[src/rtl/sum_acc_pkg.sv]
// Shared types and widths for the sum_accumulator block and its datapath step.
// Optional build macro used by this block: SUM_ACC_SATURATE_EN.
package sum_acc_pkg;

  localparam int SUM_W = 4;
  localparam int CNT_W = 8;

  typedef enum logic {
    ACCUM = 1'b0,
    HOLD  = 1'b1
  } state_e;

endpackage : sum_acc_pkg

[src/rtl/acc_step.sv]
// One accumulate step: acc + zero-extended sum, with carry out of ACC_W.
// Build option: SUM_ACC_SATURATE_EN clamps the result to all-ones on carry instead of wrapping.
module acc_step
  import sum_acc_pkg::*;
#(
  parameter int ACC_W = 8
) (
  input  logic [ACC_W-1:0] acc_i,
  input  logic [SUM_W-1:0] sum_i,
  output logic [ACC_W-1:0] acc_o,
  output logic             carry_o
);

  logic [ACC_W:0] sum_full;

  // NOTE: every output of a combinational block is assigned on every path, so no latch is inferred.
  always_comb begin
    sum_full = {1'b0, acc_i} + {{(ACC_W + 1 - SUM_W){1'b0}}, sum_i};
    carry_o  = sum_full[ACC_W];
`ifdef SUM_ACC_SATURATE_EN
    // Once clamped, later adds carry again and re-clamp, so acc stays pinned until the frame ends.
    acc_o    = carry_o ? {ACC_W{1'b1}} : sum_full[ACC_W-1:0];
`else
    acc_o    = sum_full[ACC_W-1:0];
`endif
  end

endmodule : acc_step

[src/rtl/sum_accumulator.sv]
// Accumulates N_SAMPLES adder sums into one frame total and presents it over a valid/ready port.
// Build option: SUM_ACC_SATURATE_EN (handled inside acc_step) selects saturating instead of wrapping adds.
module sum_accumulator
  import sum_acc_pkg::*;
#(
  parameter int ACC_W     = 8,
  parameter int N_SAMPLES = 4
) (
  input  logic             clk,
  input  logic             rst,
  input  logic             in_valid,
  output logic             in_ready,
  input  logic [SUM_W-1:0] in_sum,
  output logic             out_valid,
  input  logic             out_ready,
  output logic [ACC_W-1:0] out_total,
  output logic             out_ovf
);

  localparam logic [CNT_W-1:0] LAST_CNT = CNT_W'(N_SAMPLES - 1);

  state_e             state_q, state_d;
  logic [ACC_W-1:0]   acc_q, acc_d;
  logic [CNT_W-1:0]   cnt_q, cnt_d;
  logic               ovf_q, ovf_d;
  logic               out_valid_q, out_valid_d;
  logic [ACC_W-1:0]   out_total_q, out_total_d;
  logic               out_ovf_q, out_ovf_d;

  logic [ACC_W-1:0]   step_acc;
  logic               step_carry;
  logic               beat;

  acc_step #(
    .ACC_W (ACC_W)
  ) u_acc_step (
    .acc_i   (acc_q),
    .sum_i   (in_sum),
    .acc_o   (step_acc),
    .carry_o (step_carry)
  );

  // Ready depends only on state and reset, never on in_valid.
  assign in_ready = (state_q == ACCUM) && !rst;
  assign beat     = in_valid && in_ready;

  always_comb begin
    state_d     = state_q;
    acc_d       = acc_q;
    cnt_d       = cnt_q;
    ovf_d       = ovf_q;
    out_valid_d = out_valid_q;
    out_total_d = out_total_q;
    out_ovf_d   = out_ovf_q;

    case (state_q)
      ACCUM: begin
        if (beat) begin
          if (cnt_q == LAST_CNT) begin
            out_total_d = step_acc;
            out_ovf_d   = ovf_q | step_carry;
            out_valid_d = 1'b1;
            acc_d       = '0;
            cnt_d       = '0;
            ovf_d       = 1'b0;
            state_d     = HOLD;
          end else begin
            acc_d = step_acc;
            cnt_d = cnt_q + CNT_W'(1);
            ovf_d = ovf_q | step_carry;
          end
        end
      end
      HOLD: begin
        if (out_ready) begin
          out_valid_d = 1'b0;
          state_d     = ACCUM;
        end
      end
      default: state_d = ACCUM;
    endcase
  end

  // NOTE: sequential state is updated with non-blocking assignments so all registers see pre-edge values.
  always_ff @(posedge clk) begin
    if (rst) begin
      state_q     <= ACCUM;
      acc_q       <= '0;
      cnt_q       <= '0;
      ovf_q       <= 1'b0;
      out_valid_q <= 1'b0;
      out_total_q <= '0;
      out_ovf_q   <= 1'b0;
    end else begin
      state_q     <= state_d;
      acc_q       <= acc_d;
      cnt_q       <= cnt_d;
      ovf_q       <= ovf_d;
      out_valid_q <= out_valid_d;
      out_total_q <= out_total_d;
      out_ovf_q   <= out_ovf_d;
    end
  end

  assign out_valid = out_valid_q;
  assign out_total = out_total_q;
  assign out_ovf   = out_ovf_q;

endmodule : sum_accumulator

[config.mk]
export PLATFORM = asap7
export DESIGN_NAME = sum_accumulator
export DESIGN_NICKNAME = d
export VERILOG_FILES = /design/src/rtl/sum_acc_pkg.sv /design/src/rtl/acc_step.sv /design/src/rtl/sum_accumulator.sv
export SDC_FILE = /design/constraint.sdc
export NUM_CORES = 1
export LEC_CHECK = 0
export BUFFER_PORTS_ARGS = -buffer_cell BUFx2_ASAP7_75t_R
export CORE_UTILIZATION = 53
export CORNER = WC
export CTS_BUF_LIST = BUFx16f_ASAP7_75t_R
export DETAILED_ROUTE_END_ITERATION = 6
export PLACE_DENSITY = 0.86
export SLEW_MARGIN = 25
export SYNTH_ARGS = -nofsm -noshare
export SYNTH_HDL_FRONTEND = slang
export SYNTH_HIERARCHICAL = 1
export SYNTH_MINIMUM_KEEP_SIZE = 0
export SYNTH_SLANG_ARGS = --single-unit
[constraint.sdc]
# times in ps, capacitances in fF
create_clock -name clk -period 420 [get_ports clk]
set_input_delay 63 -clock clk [delete_from_list [all_inputs] [get_ports clk]]
set_output_delay 63 -clock clk [all_outputs]
set_load 1 [all_outputs]
[asap7_excerpts/config.mk]
# Some lines of asap7/config.mk
# The design's config.mk overrides what is set with ?=.
export DONT_USE_CELLS          = *x1p*_ASAP7* *xp*_ASAP7*
export DONT_USE_CELLS          += SDF* ICG*
export IO_PLACER_H             ?= M4
export IO_PLACER_V             ?= M5
export PLACE_DENSITY ?= 0.60
export MIN_ROUTING_LAYER       ?= M2
export MIN_CLK_ROUTING_LAYER   ?= M4
export MAX_ROUTING_LAYER       ?= M7
[asap7_excerpts/tech.lef]
# Some lines of asap7/lef/asap7_tech_1x_201209.lef
LAYER M2
  TYPE ROUTING ;
  DIRECTION HORIZONTAL ;
  WIDTH 0.018 ;
  PITCH 0.045 0.036 ;
END M2
LAYER M3
  TYPE ROUTING ;
  DIRECTION VERTICAL ;
  PITCH 0.036 ;
  WIDTH 0.018 ;
END M3
LAYER M4
  TYPE ROUTING ;
  DIRECTION HORIZONTAL ;
  PITCH 0.048 ;
  WIDTH 0.024 ;
END M4
LAYER M5
  TYPE ROUTING ;
  DIRECTION VERTICAL ;
  PITCH 0.048 ;
  WIDTH 0.024 ;
END M5
LAYER M6
  TYPE ROUTING ;
  DIRECTION HORIZONTAL ;
  PITCH 0.064 ;
  WIDTH 0.032 ;
END M6
LAYER M7
  TYPE ROUTING ;
  DIRECTION VERTICAL ;
  PITCH 0.064 ;
  WIDTH 0.032 ;
  TYPE ROUTING ;
  DIRECTION VERTICAL ;
END M7
# Some lines of asap7/lef/asap7sc7p5t_28_R_1x_220121a.lef
SITE asap7sc7p5t
  CLASS CORE ;
  SIZE 0.054 BY 0.270 ;
END asap7sc7p5t
[asap7_excerpts/setRC.tcl]
# Some lines of asap7/setRC.tcl
# kohm/um and fF/um, for estimates until the routed wires are extracted.
set_layer_rc -layer M2 -resistance 4.62311E-02 -capacitance 1.84542E-01
set_layer_rc -layer M3 -resistance 3.63251E-02 -capacitance 1.53955E-01
set_layer_rc -layer M4 -resistance 2.03083E-02 -capacitance 1.89434E-01
set_layer_rc -layer M5 -resistance 1.93005E-02 -capacitance 1.71593E-01
set_layer_rc -layer M6 -resistance 1.18619E-02 -capacitance 1.76146E-01
set_layer_rc -layer M7 -resistance 1.25311E-02 -capacitance 1.47030E-01
set_wire_rc -signal -resistance 3.23151E-02 -capacitance 1.73323E-01
set_wire_rc -clock -resistance 5.13971E-02 -capacitance 1.44549E-01
[asap7_excerpts/cells.lib]
/* Parts of the Liberty data used for synthesis and timing (excerpt, values as in the source). It
   holds, for a selection of cell families, the type with the most total area after synthesis of run
   1. Some cells of the worst setup path after synthesis of run 1 are included. Delay tables are
   given for some arcs of that path, cut to the rows and columns near its slews and loads. Where
   several tables fit an arc's edges, the slowest sets its delay; tables that set no delay on this
   path are left out. All files have the units and conditions of the first. Everything else is left
   out. */
/* asap7/lib/NLDM/asap7sc7p5t_INVBUF_RVT_SS_nldm_220122.lib.gz */
library (asap7sc7p5t_INVBUF_RVT_SS_nldm_211120) {
  delay_model : table_lookup;
  capacitive_load_unit (1,ff);
  leakage_power_unit : "1pW";
  time_unit : "1ps";
  voltage_unit : "1V";
  nom_temperature : 100;
  nom_voltage : 0.63;
  operating_conditions (PVT_0P63V_100C) {
    process : 1;
    temperature : 100;
    voltage : 0.63;
  }
  lu_table_template (delay_template_7x7_x1) {
    variable_1 : input_net_transition;
    variable_2 : total_output_net_capacitance;
  }
  cell (BUFx6f_ASAP7_75t_R) {
    area : 0.1458;
    leakage_power () {
      value : 5657.71;
    }
    pin (Y) {
      direction : output;
      function : "A";
      max_capacitance : 184.32;
      timing () {
        related_pin : "A";
        timing_sense : positive_unate;
        timing_type : combinational;
        cell_rise (delay_template_7x7_x1) {
          index_1 ("20, 40, 80");
          index_2 ("2.88, 5.76");
          values ( \
            "26.0903, 29.8465", \
            "32.6793, 36.4116", \
            "41.9632, 45.89" \
          );
        }
      }
    }
    pin (A) {
      direction : input;
      capacitance : 1.11924;
      rise_capacitance : 1.11924;
      fall_capacitance : 1.11802;
    }
  }
  cell (INVx1_ASAP7_75t_R) {
    area : 0.04374;
    leakage_power () {
      value : 707.158;
    }
    pin (Y) {
      direction : output;
      function : "!A";
      max_capacitance : 46.08;
      timing () {
        related_pin : "A";
        timing_sense : negative_unate;
        timing_type : combinational;
        cell_fall (delay_template_7x7_x1) {
          index_1 ("20, 40, 80");
          index_2 ("0.72, 1.44, 2.88");
          values ( \
            "13.3213, 17.2632, 24.2587", \
            "17.9629, 23.5335, 31.9242", \
            "24.2246, 32.2549, 44.0278" \
          );
        }
      }
    }
    pin (A) {
      direction : input;
      capacitance : 0.578766;
      rise_capacitance : 0.578766;
      fall_capacitance : 0.578112;
    }
  }
}
/* asap7/lib/NLDM/asap7sc7p5t_OA_RVT_SS_nldm_211120.lib.gz */
library (asap7sc7p5t_OA_RVT_SS_nldm_211120) {
  lu_table_template (delay_template_7x7_x1) {
    variable_1 : input_net_transition;
    variable_2 : total_output_net_capacitance;
  }
  cell (OA211x2_ASAP7_75t_R) {
    area : 0.11664;
    pin (Y) {
      direction : output;
      function : "(A1 * B * C) + (A2 * B * C)";
      max_capacitance : 92.16;
      timing () {
        related_pin : "A1";
        timing_sense : positive_unate;
        timing_type : combinational;
        cell_fall (delay_template_7x7_x1) {
          index_1 ("20, 40");
          index_2 ("1.44, 2.88");
          values ( \
            "52.2261, 58.3237", \
            "56.8861, 62.9885" \
          );
        }
      }
    }
    pin (A1) {
      direction : input;
      capacitance : 0.452518;
      rise_capacitance : 0.450054;
      fall_capacitance : 0.452518;
    }
    pin (A2) {
      direction : input;
      capacitance : 0.481403;
      rise_capacitance : 0.481403;
      fall_capacitance : 0.480953;
    }
    pin (B) {
      direction : input;
      capacitance : 0.364942;
      rise_capacitance : 0.364942;
      fall_capacitance : 0.359935;
    }
    pin (C) {
      direction : input;
      capacitance : 0.375156;
      rise_capacitance : 0.375156;
      fall_capacitance : 0.368269;
    }
  }
}
/* asap7/lib/NLDM/asap7sc7p5t_SEQ_RVT_SS_nldm_220123.lib */
library (asap7sc7p5t_SEQ_RVT_SS_nldm_220123) {
  lu_table_template (delay_template_7x7) {
    variable_1 : input_net_transition;
    variable_2 : total_output_net_capacitance;
  }
  cell (DFFHQNx1_ASAP7_75t_R) {
    area : 0.2916;
    leakage_power () {
      value : 3148.24;
    }
    pin (QN) {
      direction : output;
      function : "IQN";
      max_capacitance : 46.08;
      timing () {
        related_pin : "CLK";
        timing_sense : non_unate;
        timing_type : rising_edge;
        cell_rise (delay_template_7x7) {
          index_1 ("5, 10");
          index_2 ("0.72, 1.44");
          values ( \
            "68.8935, 76.5347", \
            "70.7005, 78.3365" \
          );
        }
      }
    }
    pin (CLK) {
      direction : input;
      capacitance : 0.446638;
      rise_capacitance : 0.446567;
      fall_capacitance : 0.446638;
    }
    pin (D) {
      direction : input;
      capacitance : 0.524726;
      rise_capacitance : 0.524726;
      fall_capacitance : 0.518657;
    }
    ff (IQN,IQNN) {
      clocked_on : "CLK";
      next_state : "!D";
    }
  }
}
/* asap7/lib/NLDM/asap7sc7p5t_SIMPLE_RVT_SS_nldm_211120.lib.gz */
library (asap7sc7p5t_SIMPLE_RVT_SS_nldm_211120) {
  lu_table_template (delay_template_7x7_x1) {
    variable_1 : input_net_transition;
    variable_2 : total_output_net_capacitance;
  }
  cell (AND2x2_ASAP7_75t_R) {
    area : 0.08748;
    pin (Y) {
      direction : output;
      function : "(A * B)";
      max_capacitance : 92.16;
      timing () {
        related_pin : "B";
        timing_sense : positive_unate;
        timing_type : combinational;
        cell_fall (delay_template_7x7_x1) {
          index_1 ("20, 40");
          index_2 ("1.44, 2.88");
          values ( \
            "33.7086, 38.4094", \
            "40.9098, 45.5245" \
          );
        }
      }
    }
    pin (A) {
      direction : input;
      capacitance : 0.447496;
      rise_capacitance : 0.447496;
      fall_capacitance : 0.437154;
    }
    pin (B) {
      direction : input;
      capacitance : 0.490388;
      rise_capacitance : 0.489888;
      fall_capacitance : 0.490388;
    }
  }
  cell (FAx1_ASAP7_75t_R) {
    area : 0.20412;
    pin (CON) {
      direction : output;
      function : "(!A * !B) + (!A * !CI) + (!B * !CI)";
      max_capacitance : 46.08;
      timing () {
        related_pin : "CI";
        timing_sense : negative_unate;
        timing_type : combinational;
        when : "(!A * B)";
        cell_rise (delay_template_7x7_x1) {
          index_1 ("10, 20, 40");
          index_2 ("0.72, 1.44");
          values ( \
            "29.31, 38.8267", \
            "32.0129, 41.5366", \
            "38.159, 47.5405" \
          );
        }
      }
    }
    pin (SN) {
      direction : output;
      function : "(A * B * !CI) + (A * !B * CI) + (!A * B * CI) + (!A * !B * !CI)";
      max_capacitance : 46.08;
    }
    pin (A) {
      direction : input;
      capacitance : 1.68142;
      rise_capacitance : 1.68142;
      fall_capacitance : 1.67812;
    }
    pin (B) {
      direction : input;
      capacitance : 1.83977;
      rise_capacitance : 1.83875;
      fall_capacitance : 1.83977;
    }
    pin (CI) {
      direction : input;
      capacitance : 1.3961;
      rise_capacitance : 1.3915;
      fall_capacitance : 1.3961;
    }
  }
}
# The excerpt's cells in the synthesized netlist of run 1
# cell count total_area_um2
set synth_cell_usage {}
lappend synth_cell_usage {DFFHQNx1 28 8.165}
lappend synth_cell_usage {BUFx6f 9 1.312}
lappend synth_cell_usage {INVx1 29 1.268}
lappend synth_cell_usage {OA211x2 10 1.166}
lappend synth_cell_usage {AND2x2 6 0.525}
lappend synth_cell_usage {FAx1 1 0.204}
lappend synth_cell_usage {{types not in the excerpt (28)} 94 10.191}
lappend synth_cell_usage {{all cells} 177 22.832}

# Worst setup path after synthesis of run 1, arc by arc
# Ideal clock, no wire load.
dict set report synth_path_start {
  kind {flip-flop to flip-flop}
  launch_clock_arrival_ps 0.0
}
# cell arc edge_in_out input_transition_ps load_cap_fF arc_delay_ps out_arrival_ps
set synth_path_arcs {}
lappend synth_path_arcs {DFFHQNx1 {CLK -> QN} {rise -> rise} 0.0 1.13 71.4 71.4}
lappend synth_path_arcs {INVx1 {A -> Y} {rise -> fall} 34.3 1.38 21.3 92.8}
lappend synth_path_arcs {AND2x2 {B -> Y} {fall -> fall} 22.3 2.28 37.3 130.0}
lappend synth_path_arcs {FAx1 {CI -> CON} {fall -> rise} 19.5 0.58 30.0 160.0}
lappend synth_path_arcs {INVx1 {A -> Y} {rise -> fall} 53.1 1.35 25.6 185.7}
lappend synth_path_arcs {OA211x2 {A1 -> Y} {fall -> fall} 26.6 2.52 58.3 244.0}
lappend synth_path_arcs {OA21x2 {A2 -> Y} {fall -> fall} 30.0 1.38 43.2 287.2}
lappend synth_path_arcs {XOR2x2 {B -> Y} {fall -> rise} 17.7 1.37 52.2 339.4}
lappend synth_path_arcs {OA211x2 {A1 -> Y} {rise -> rise} 19.6 1.12 40.6 380.0}
lappend synth_path_arcs {BUFx6f {A -> Y} {rise -> rise} 20.3 0.52 23.1 403.1}
dict set report synth_path_end {
  t_arrival_ps 403.1
  required_time_ps 393.2
  setup_slack_ps -10.0
}

==> metrics.md, run 1 <==
| Metric | Value |
|---|---|
| Gate count of the mapped netlist | 177 |
| Share of layout cells above drive strength 1 | 39.3% |
| Max_slew headroom | 64.1% |
| DR vias | 1503 |
| Drt pass-1 iters | 2 |
| M3 routed WL | 182 µm |
| Post-route M2 wirelength | 153 µm |
| H-tree Lvls | 1 |
| Synth unique cells | 34 |
| Synthesis Warnings | 33 |
| Deepest clock path buffer count | 2 |
| Crit-path max cell delay | 81 ps |
| Setup crit end kind | flip-flop |
| Die area | 73.3 µm² |
| Largest net degree at the start of global routing | 18 |
| Worst path required time | 459 ps |
| Synth area leader | DFFHQNx1 |
| Register area share after synthesis | 35.8% |
| Clk slew on worst S/H paths | 18 ps |
| Area share of the largest cell type after synthesis | 35.8% |
| Leak pwr | 349 nW |
| XOR/XNOR share of the synthesized area | 7.09% |
| GPL Wtd Cong | 0.512 |
| Largest family of logic cells by synthesized area | simple AND/OR/NAND/NOR gates |
| Most frequent cells in the layout | BUFx2, INVx1, DFFHQNx1, AO21x1 |
| Peak VDD IR | 2.08 mV |
| Status | finished with violations |
| Hold Path Class | in -> reg |
| Synth area leaders | DFFHQNx1, BUFx6f, INVx1 |
| Int Power | 118 µW |
| GRT Util Overall | 6.23% |
| Worst skew pair latency | 52 ps |
| Final period utilization | 100% |
| Crit path cell chain | INVx1 -> AND2x4 -> FAx1 -> INVx1 -> OA211x2 -> OA21x2 -> AND2x4 -> INVx3 -> AND4x1 -> AOI211x1 |
| Fmax | 2.38 GHz |
| Max-slew violation count | 0 |
| Initial DRC count | 21 |
| Setup ws final | -0.395 ps |
| Nets | 206 |
| Number of global-route vias before repair | 1409 |
| Final Hold Fails | 0 |
| Post-Place Setup Slack | -1.57 ps |
| Dpl cells | 235 |
| Non-Filler Instances | 244 |
| Finished Cell Area | 25.8 µm² |
| Syn_area_per_cell | 0.129 µm² |
| CP Data Arrival Time | 459 ps |
| Critical Path Start Type | flip-flop |
| Slowest CP cell | DFFHQNx1 |
| Commonest non-fill, non-tap cell in the layout | BUFx2 |
| Ports | 19 |
| Remaining global-route overflow | 0 |
| CTS Buf Count | 3 |
| Syn_nets | 186 |
| Max Cap Viol | 0 |
| Slew @ Worst Pin | 115 ps |
| Row count | 24 |
| DRC Markers | 0 |
| CTS Sinks | 28 |
| Core area | 42.3 µm² |
| Crit-path max FO | 4 |
| Vias per cell | 6.16 |
| Combinational group share of total power | 16.3% |
| Antenna Nets Post-Route | 0 |
| Clk_skew | 2.70 ps |
| Total Power | 155 µW |
| Final hold slack | 38.3 ps |
| Root buffer cell | BUFx16f |
| Switching share of power | 23.3% |
| Simple-Gate Fraction of Synth Area | 20.9% |
| Failing checks | negative setup slack |
| Post-synthesis compound-gate area fraction | 20.6% |
| Sw power | 36.0 µW |
| Min Tclk post-route | 420 ps |
| RSZ-0062 raised after global routing | true |
| Critical path's top delay family | compound AO/OA/AOI/OAI gates |
| I/O Buffers | 18 |
| ANT cells | 0 |
| Wire length on M4 | 20 µm |
| Starting Density | 53.9% |
| Adder-Cell Fraction of Synth Area | 1.47% |
| Final setup violation count | 1 |
| TritonCTS clock tree | built |
| Buf/Inv on CP | 3 |
| P&R area growth vs syn | 13.1% |
| First-pass GRT wire length | 616 µm |
| FF+latch count, synth | 28 |
| Post-DP HPWL | 262 µm |
| Fin util | 61.0% |
| Area after detailed placement | 24.3 µm² |
| Reg power frac | 43.8% |
| Wire per inst | 1.50 µm |
| Setup TNS | -0.395 ps |
| Die W | 8.56 µm |
| Mapped cell area | 22.8 µm² |
| Clock power share | 39.9% |
| Chip height | 8.56 µm |
| Worst setup path class | reg -> reg |
| Post-Route WL | 365 µm |
| Power Dens Cells | 5990 mW/mm² |
-- worst register-to-register path: stages, from the launching register on --
cell and delay [ps]:
DFFHQNx1 81, INVx1 26, AND2x4 36, FAx1 33, INVx1 25, OA211x2 57, OA21x2 44, AND2x4 31
INVx3 11, AND4x1 44, AOI211x1 18
-- registers in the layout, summed over array words and instances (netlist names) --
name and count:
ovf_q 1, state_q 1, out_ovf 1, out_valid 1, acc_q 8, cnt_q 8, out_total 8
-- cell families (layout without fill, tap and decap cells) --
group / Yosys count / in the layout
simple gates: 50 / 50
buf+inv: 46 / 65
compound gates: 41 / 41
fa+ha+maj: 2 / 2
xor+xnor: 10 / 10
flops: 28 / 28
-- what timing repair did --
item / 4_1_cts / 5_1_grt
pin swaps: 1 / 5
setup buffers: 2 / 3
hold buffers: 0 / 0
endpoints found under the setup margin: 1 / 11
gates resized for setup: 1 / 4
-- path summary, 6_finish.rpt --
| check | start | end | slack, ps | cells after the start |
|---|---|---|---|---|
| max | acc_q[0]$_SDFFE_PP0P_ | out_ovf$_SDFFE_PP0P_ | -0.4 | 10 |
| min reg2reg | out_valid$_SDFFE_PP0P_ | out_valid$_SDFFE_PP0P_ | 85 | 1 |
| max reg2reg | acc_q[0]$_SDFFE_PP0P_ | out_ovf$_SDFFE_PP0P_ | -0.4 | 10 |
| min | out_ready | out_valid$_SDFFE_PP0P_ | 38 | 2 |
-- power by group through the flow --
stage | Clock, mW | Sequential [mW] | Combinational, mW
6_report | 0.0617 | 0.0678 | 0.0253
4_1_cts | 0.0618 | 0.0678 | 0.0242
3_3_place_gp | 0 | 0.0694 | 0.0233
3_5_place_dp | 0 | 0.0694 | 0.0236
2_1_floorplan | 0 | 0.0693 | 0.0204
5_1_grt | 0.0635 | 0.0678 | 0.0265
-- synthesized netlist by cell type (all sizes together) --
cell / instances
AO21: 11
AND2: 6
DFFHQN: 28
AOI211: 2
XOR2: 4
OR2: 3
INV: 30
AO31: 1
XNOR2: 6
BUF: 16
AND3: 7
NOR3: 2
OR5: 2
AOI221: 1
AND4: 4
OR3: 10
FA: 1
NOR2: 3
NAND2: 10
OR4: 2
OA21: 6
AOI21: 1
OA211: 10
AND5: 1
MAJ: 1
OAI21: 9
-- metal layers --
| layer | vias up | GRT usage, % | part of all wire (%) |
|---|---|---|---|
| M6 | 0 | 0 | 0 |
| M5 | 0 | 1.61 | 2.5 |
| M4 | 15 | 1.26 | 5.5 |
| M7 | - | 0 | 0 |
| M3 | 79 | 12.5 | 50 |
| M1 | 616 | - | - |
| M2 | 793 | 14.6 | 42 |
-- final cells by class --
cell class / instances / area [µm²]
Fill cell: 193 / 16.5
Multi-Input combinational cell: 103 / 11.6
Sequential cell: 28 / 8.16
Timing Repair Buffer: 31 / 2.27
Tap cell: 48 / 1.40
Inverter: 30 / 1.39
Clock buffer: 3 / 0.962
Clock inverter: 1 / 0.0729
Power figures use the tool's default switching activity.
==> inputs of run 2 (changes only) <==
CORE_UTILIZATION = 52   (was 53)
PLACE_DENSITY = 0.85   (was 0.86)
SYNTH_HIERARCHICAL = not set   (was 1)
SYNTH_MINIMUM_KEEP_SIZE = not set   (was 0)
==> run 2 against run 1 <==
The run now ends clean. Maximum frequency is 2.4% higher. Clock-buffer cell count stayed put. Clock power is 2% lower. Die area is 1.7% lower. Wire length is 5.8% higher. Cell area is 1.6% higher. Critical path type unchanged. Highest routed layer unchanged.
==> metrics.md, run 2 <==
| Metric | Value |
|---|---|
| Status | completed |
| I/O Buffers | 18 (unchanged) |
| Synth area leaders | DFFHQNx1, OAI21x1, XNOR2x2 |
| Cts repair resizes | 0 (-1) |
| Post-Route WL | 386 µm (+5.8%) |
| Chip height | 8.49 µm (-0.84%) |
| Wire length on M4 | 27 µm (+35%) |
| Clk slew on worst S/H paths | 17 ps (about the same) |
| RSZ-0062 raised after global routing | false |
| H-tree Lvls | 1 (unchanged) |
| Post-DP HPWL | 291 µm (+11%) |
| Max Cap Viol | 0 (unchanged) |
| Clk_skew | 2.54 ps (-0.164 ps) |
| Total Power | 143 µW (-7.9%) |
| Syn_area_per_cell | 0.130 µm² (+1.1%) |
| Gate count of the mapped netlist | 168 (-5.1%) |
| Final period utilization | 97.8% (-2.3 points) |
| Worst setup path class | reg -> reg |
| Critical Path Start Type | flip-flop |
| Fin util | 65.8% (+4.8 points) |
| Max_slew headroom | 60.0% (-4.1 points) |
| GPL Wtd Cong | 0.469 (-8.5%) |
| Syn_nets | 177 (-4.8%) |
| Synth area leader | DFFHQNx1 |
| Root buffer cell | BUFx16f |
| Slew @ Worst Pin | 128 ps (+13.1 ps) |
| Setup crit end kind | flip-flop |
| Synth unique cells | 33 (-2.9%) |
| Antenna Nets Post-Route | 0 (unchanged) |
| Peak VDD IR | 2.73 mV (+31%) |
| Post-route M2 wirelength | 148 µm (-3.3%) |
| CTS Sinks | 28 (unchanged) |
| Min Tclk post-route | 411 ps (-9.73 ps) |
| M3 routed WL | 198 µm (+8.8%) |
| Top-count cell post-synth | DFFHQNx1 |
| Max-slew violation count | 0 (unchanged) |
| Wire per inst | 1.57 µm (+4.9%) |
| DRC Markers | 0 (unchanged) |
| Area share of the largest cell type after synthesis | 37.3% (+1.5 points) |
| Starting Density | 54.9% (+0.99 points) |
| Synthesis Warnings | 1 (-97%) |
| ANT cells | 0 (unchanged) |
| Final Hold Fails | 0 (unchanged) |
| Dominant synthesized flop cell | DFFHQNx1 |
| DR vias | 1526 (+1.5%) |
| GRT Util Overall | 7.29% (+1.1 points) |
| Leak pwr | 348 nW (-0.25%) |
| Power Dens Cells | 5430 mW/mm² (-9.4%) |
| Row count | 23 (-4.2%) |
| CP Data Arrival Time | 444 ps (-16 ps) |
| Initial DRC count | 11 (-48%) |
| Drt pass-1 iters | 3 (+1) |
| P&R area growth vs syn | 19.8% |
| TritonCTS clock tree | built |
| Largest net degree at the start of global routing | 16 (-2) |
| Nets | 210 (+1.9%) |
| FF+latch count, synth | 28 (unchanged) |
| First-pass GRT wire length | 656 µm (+6.5%) |
| Crit-path max FO | 3 (-1) |
| Die W | 8.49 µm (-0.84%) |
| Hold Path Class | in -> reg |
| Ports | 19 (unchanged) |
| Mapped cell area | 21.9 µm² (-4.0%) |
| Fmax | 2.44 GHz (+2.4%) |
| Remaining global-route overflow | 0 (unchanged) |
| Number of global-route vias before repair | 1495 (+6.1%) |
| Commonest non-fill, non-tap cell in the layout | BUFx2 |
| Synth async-reset ratio | 0% (unchanged) |
| Core area | 39.9 µm² (-5.8%) |
| Vias per cell | 6.20 (+0.70%) |
| CTS Buf Count | 3 (unchanged) |
| Most frequent cells in the layout | BUFx2, DFFHQNx1, INVx1, OR3x1, OAI21x1 |
| Worst path required time | 453 ps (-6 ps) |
| Worst skew pair latency | 52 ps (about the same) |
| Final setup violation count | 0 (-1) |
| Most common library cells after synthesis | DFFHQNx1, INVx1, OR3x1, OAI21x1, AND3x1 |
| Share of layout cells above drive strength 1 | 40.0% (+0.71 points) |
| Die area | 72.1 µm² (-1.7%) |
| Deepest clock path buffer count | 2 (unchanged) |
| Register area share after synthesis | 37.3% (+1.5 points) |
-- run 2: final cells by class --
type / instances / area [µm²]
fillers: 193 / 13.7
multi-input cells: 106 / 11.9
flip-flops and latches: 28 / 8.16
repair buffers: 37 / 2.70
well taps: 46 / 1.34
inverters: 25 / 1.11
clock buffers: 3 / 0.962
clock inverters: 1 / 0.0583
-- run 2: worst max-delay path, cell delays in order (launching register included) --
cell	delay, ps
DFFHQNx1	84
INVx1	27
OR3x1	56
BUFx2	39
OR4x1	59
OR4x1	68
NAND2x1	21
AND3x1	39
-- run 2: timing repair --
item                                    4_1_cts  5_1_grt
setup buffers                                 0        0
endpoints found under the setup margin        0        1
hold buffers                                  0        0
-- run 2: where the power goes --
| part | internal, mW | total [mW] | switching (mW) | leakage [nW] |
|---|---|---|---|---|
| registers | 0.0642 | 0.0652 | 0.000966 | 71.0 |
| clock network | 0.0392 | 0.0607 | 0.0215 | 21.9 |
| logic | 0.00815 | 0.0167 | 0.00826 | 255 |
-- run 2: worst paths after layout --
| path | endpoint | from | slack [ps] | cells after the start |
|---|---|---|---|---|
| max | cnt_q[6]$_SDFFE_PP0P_ | state_q$_SDFF_PP0_ | 9 | 7 |
| min | state_q$_SDFF_PP0_ | out_ready | 61 | 3 |
| max reg2reg | cnt_q[6]$_SDFFE_PP0P_ | state_q$_SDFF_PP0_ | 9 | 7 |
| min reg2reg | out_total[6]$_SDFFE_PP0P_ | out_total[6]$_SDFFE_PP0P_ | 95 | 2 |
-- run 2: kinds of logic (layout without fill, tap and decap cells) --
| logic type | Yosys count | count (layout) | synth area share, % |
|---|---|---|---|
| DFF | 28 | 28 | 37.3 |
| xor gates and xnor gates | 12 | 12 | 8.78 |
| buffers and inverters | 34 | 66 | 8.38 |
| and+or+nand+nor | 55 | 55 | 23.2 |
| AOI/OAI and AO/OA | 36 | 36 | 20.3 |
| adders and majority gates | 3 | 3 | 2.13 |
-- run 2: through the flow --
| step | instances | TNS (ps) | area (µm²) | hold WS (ps) | setup slack [ps] |
|---|---|---|---|---|---|
| after floorplan | 168 | -71.7 | 22.0 | 90.2 | -42.1 |
| after global placement | 242 | -0.431 | 25.2 | 93.0 | -0.431 |
| after detailed placement | 242 | -13.6 | 25.2 | 94.2 | -8.08 |
| after CTS | 246 | 0 | 26.2 | 60.4 | 9.57 |
| after global routing | 246 | 0 | 26.2 | 61.2 | 0.986 |
| final | 246 | 0 | 26.2 | 60.6 | 9.34 |
-- run 2: layer usage --
layer  global-route usage [%]  vias to the layer above  share of wire, %
M7                          0                        -                 0
M6                          0                        0                 0
M5                       2.44                        0               3.1
M4                       2.14                       12               7.0
M3                       15.1                       53                51
M2                       15.7                      835                38
M1                          -                      626                 -
==> inputs of run 3 (changes only) <==
MAX_ROUTING_LAYER = M5   (was not set)
==> run 3 against run 2 <==
Global-route usage increased by 2.3 points. Clock power about the same. Via count increased by 1.4%. Non-clock buffer count increased by 1. Largest power group unchanged.
==> metrics.md, run 3 (same netlist as run 2, synthesis figures left out) <==
| Metric | Value |
|---|---|
| Nets | 211 (+0.48%) |
| Final period utilization | 97.4% (-0.40 points) |
| Wire per inst | 1.56 µm (-0.40%) |
| DRC Markers | 0 (unchanged) |
| CTS Buf Count | 3 (unchanged) |
| Worst setup path class | reg -> reg |
| Core area | 39.9 µm² (unchanged) |
| M3 routed WL | 191 µm (-3.5%) |
| Status | completed |
| Max_slew headroom | 60.7% (+0.71 points) |
| Max Cap Viol | 0 (unchanged) |
| Final Hold Fails | 0 (unchanged) |
| Deepest clock path buffer count | 2 (unchanged) |
| Clock power share | 42.7% (about the same) |
| Slowest CP cell | DFFHQNx1 |
| GPL Wtd Cong | 0.492 (+4.9%) |
| Max-slew violation count | 0 (unchanged) |
| Post-Route WL | 386 µm (unchanged) |
| Fillers | 198 (+2.6%) |
| Slew @ Worst Pin | 126 ps (-2.29 ps) |
| Wire length on M4 | 32 µm (+19%) |
| GRT Util Overall | 9.55% (+2.3 points) |
| RSZ-0062 raised after global routing | false |
| Post-CTS Hold Buffers | 0 (unchanged) |
| I/O Buffers | 18 (unchanged) |
| Ports | 19 (unchanged) |
| TritonCTS clock tree | built |
| H-tree Lvls | 1 (unchanged) |
| Most frequent cells in the layout | BUFx2, DFFHQNx1, INVx1, OR3x1, OAI21x1 |
| Remaining global-route overflow | 0 (unchanged) |
| Commonest non-fill, non-tap cell in the layout | BUFx2 |
| Power Dens Cells | 5430 mW/mm² (about the same) |
| CP Data Arrival Time | 445 ps (about the same) |
| Clk_skew | 2.52 ps (-0.0133 ps) |
| Peak VDD IR | 2.51 mV (-8.1%) |
| Min Tclk post-route | 409 ps (-1.69 ps) |
| Leak pwr | 349 nW (+0.39%) |
| Combinational group share of total power | 11.8% (about the same) |
| P&R area growth vs syn | 20.1% |
| Final setup violation count | 0 (unchanged) |
| Die W | 8.49 µm (unchanged) |
| Worst skew pair latency | 52 ps (about the same) |
| Total Power | 143 µW (+0.24%) |
| CTS Sinks | 28 (unchanged) |
| Row count | 23 (unchanged) |
| Chip height | 8.49 µm (unchanged) |
| Clk slew on worst S/H paths | 17 ps (about the same) |
| Share of layout cells above drive strength 1 | 40.3% (+0.30 points) |
| Fmax | 2.45 GHz (+0.41%) |
| Antenna Nets Post-Route | 0 (unchanged) |
| Fin util | 65.9% (+0.18 points) |
| Crit-path max cell delay | 86 ps (+2 ps) |
| Reg power frac | 45.6% (about the same) |
| Sw power | 31.0 µW (+0.91%) |
| Hold Path Class | in -> reg |
| Crit-path max FO | 3 (unchanged) |
| Crit path cell chain | INVx1 -> OR3x1 -> OR5x1 -> OR4x1 -> XOR2x2 -> AND2x4 |
| Setup crit end kind | flip-flop |
| Post-route M2 wirelength | 153 µm (+3.4%) |
| Int Power | 112 µW (about the same) |
| Starting Density | 54.9% (unchanged) |
| Drt pass-1 iters | 2 (-1) |
| Switching share of power | 21.7% (+0.14 points) |
| Worst path required time | 456 ps (+3 ps) |
| Largest net degree at the start of global routing | 16 (unchanged) |
| Post-DP HPWL | 295 µm (+1.3%) |
| Number of global-route vias before repair | 1500 (+0.33%) |
| First-pass GRT wire length | 657 µm (+0.15%) |
| Root buffer cell | BUFx16f |
| ANT cells | 0 (unchanged) |
| Die area | 72.1 µm² (unchanged) |
| Critical Path Start Type | flip-flop |
| Vias per cell | 6.27 (+1.0%) |
| Cts repair resizes | 0 (unchanged) |
| DR vias | 1548 (+1.4%) |
| Initial DRC count | 36 (+25) |
==> run 3: final timing paths <==
path | start | endpoint | slack (ps) | depth (start not counted)
worst max register to register | state_q$_SDFF_PP0_ | cnt_q[7]$_SDFFE_PP0P_ | 11 | 6
worst max-delay path | state_q$_SDFF_PP0_ | cnt_q[7]$_SDFFE_PP0P_ | 11 | 6
worst min-delay path | out_ready | out_valid$_SDFFE_PP0P_ | 61 | 3
worst min register to register | out_total[5]$_SDFFE_PP0P_ | out_total[5]$_SDFFE_PP0P_ | 94 | 2
==> run 3: critical path: cells and delay by family, from the launching register on <==
family	cells	cell delay, ps
AND/OR/NAND/NOR	4	226
flip-flops	1	86
buffers and inverters	1	27
XOR/XNOR	1	55
==> run 3: timing repair <==
action / CTS / global route
setup buffers: 0 / 1
hold endpoints to repair: 0 / 0
endpoints found under the setup margin: 0 / 2
==> run 3: final cells by class <==
cell class,count,area [µm²],share of cell area [%]
Inverter,25,1.11,4.21
Timing Repair Buffer,38,2.77,10.5
Clock inverter,1,0.0583,0.222
Sequential cell,28,8.16,31.0
Multi-Input combinational cell,106,11.9,45.3
Tap cell,46,1.34,5.10
Clock buffer,3,0.962,3.66
==> run 3: power groups by stage <==
| stage | Clock [mW] | Combinational (mW) | Sequential, mW |
|---|---|---|---|
| 2_1_floorplan | 0 | 0.0125 | 0.0672 |
| 3_3_place_gp | 0 | 0.0163 | 0.0668 |
| 3_5_place_dp | 0 | 0.0166 | 0.0668 |
| 4_1_cts | 0.0609 | 0.0167 | 0.0652 |
| 5_1_grt | 0.0631 | 0.0175 | 0.0651 |
| 6_report | 0.0610 | 0.0168 | 0.0651 |
==> run 3: per-layer routing <==
layer	GRT usage (%)	up-vias	part of all wire, %
M7	-	-	0
M6	-	0	0
M5	1.81	0	2.3
M4	1.67	12	8.3
M3	15.8	83	49
M2	16.0	825	40
M1	-	628	-
==> run 3: metrics by stage <==
step           setup slack (ps)  TNS, ps  area [µm²]  hold WS [ps]  instances
2_1_floorplan             -42.1    -71.7        22.0          90.2        168
3_3_place_gp             -0.503   -0.503        25.2          93.2        242
3_5_place_dp              -5.83    -9.74        25.2          93.2        242
4_1_cts                    7.25        0        26.2          60.4        246
5_1_grt                    1.65        0        26.3          63.3        247
6_report                   11.0        0        26.3          61.1        247
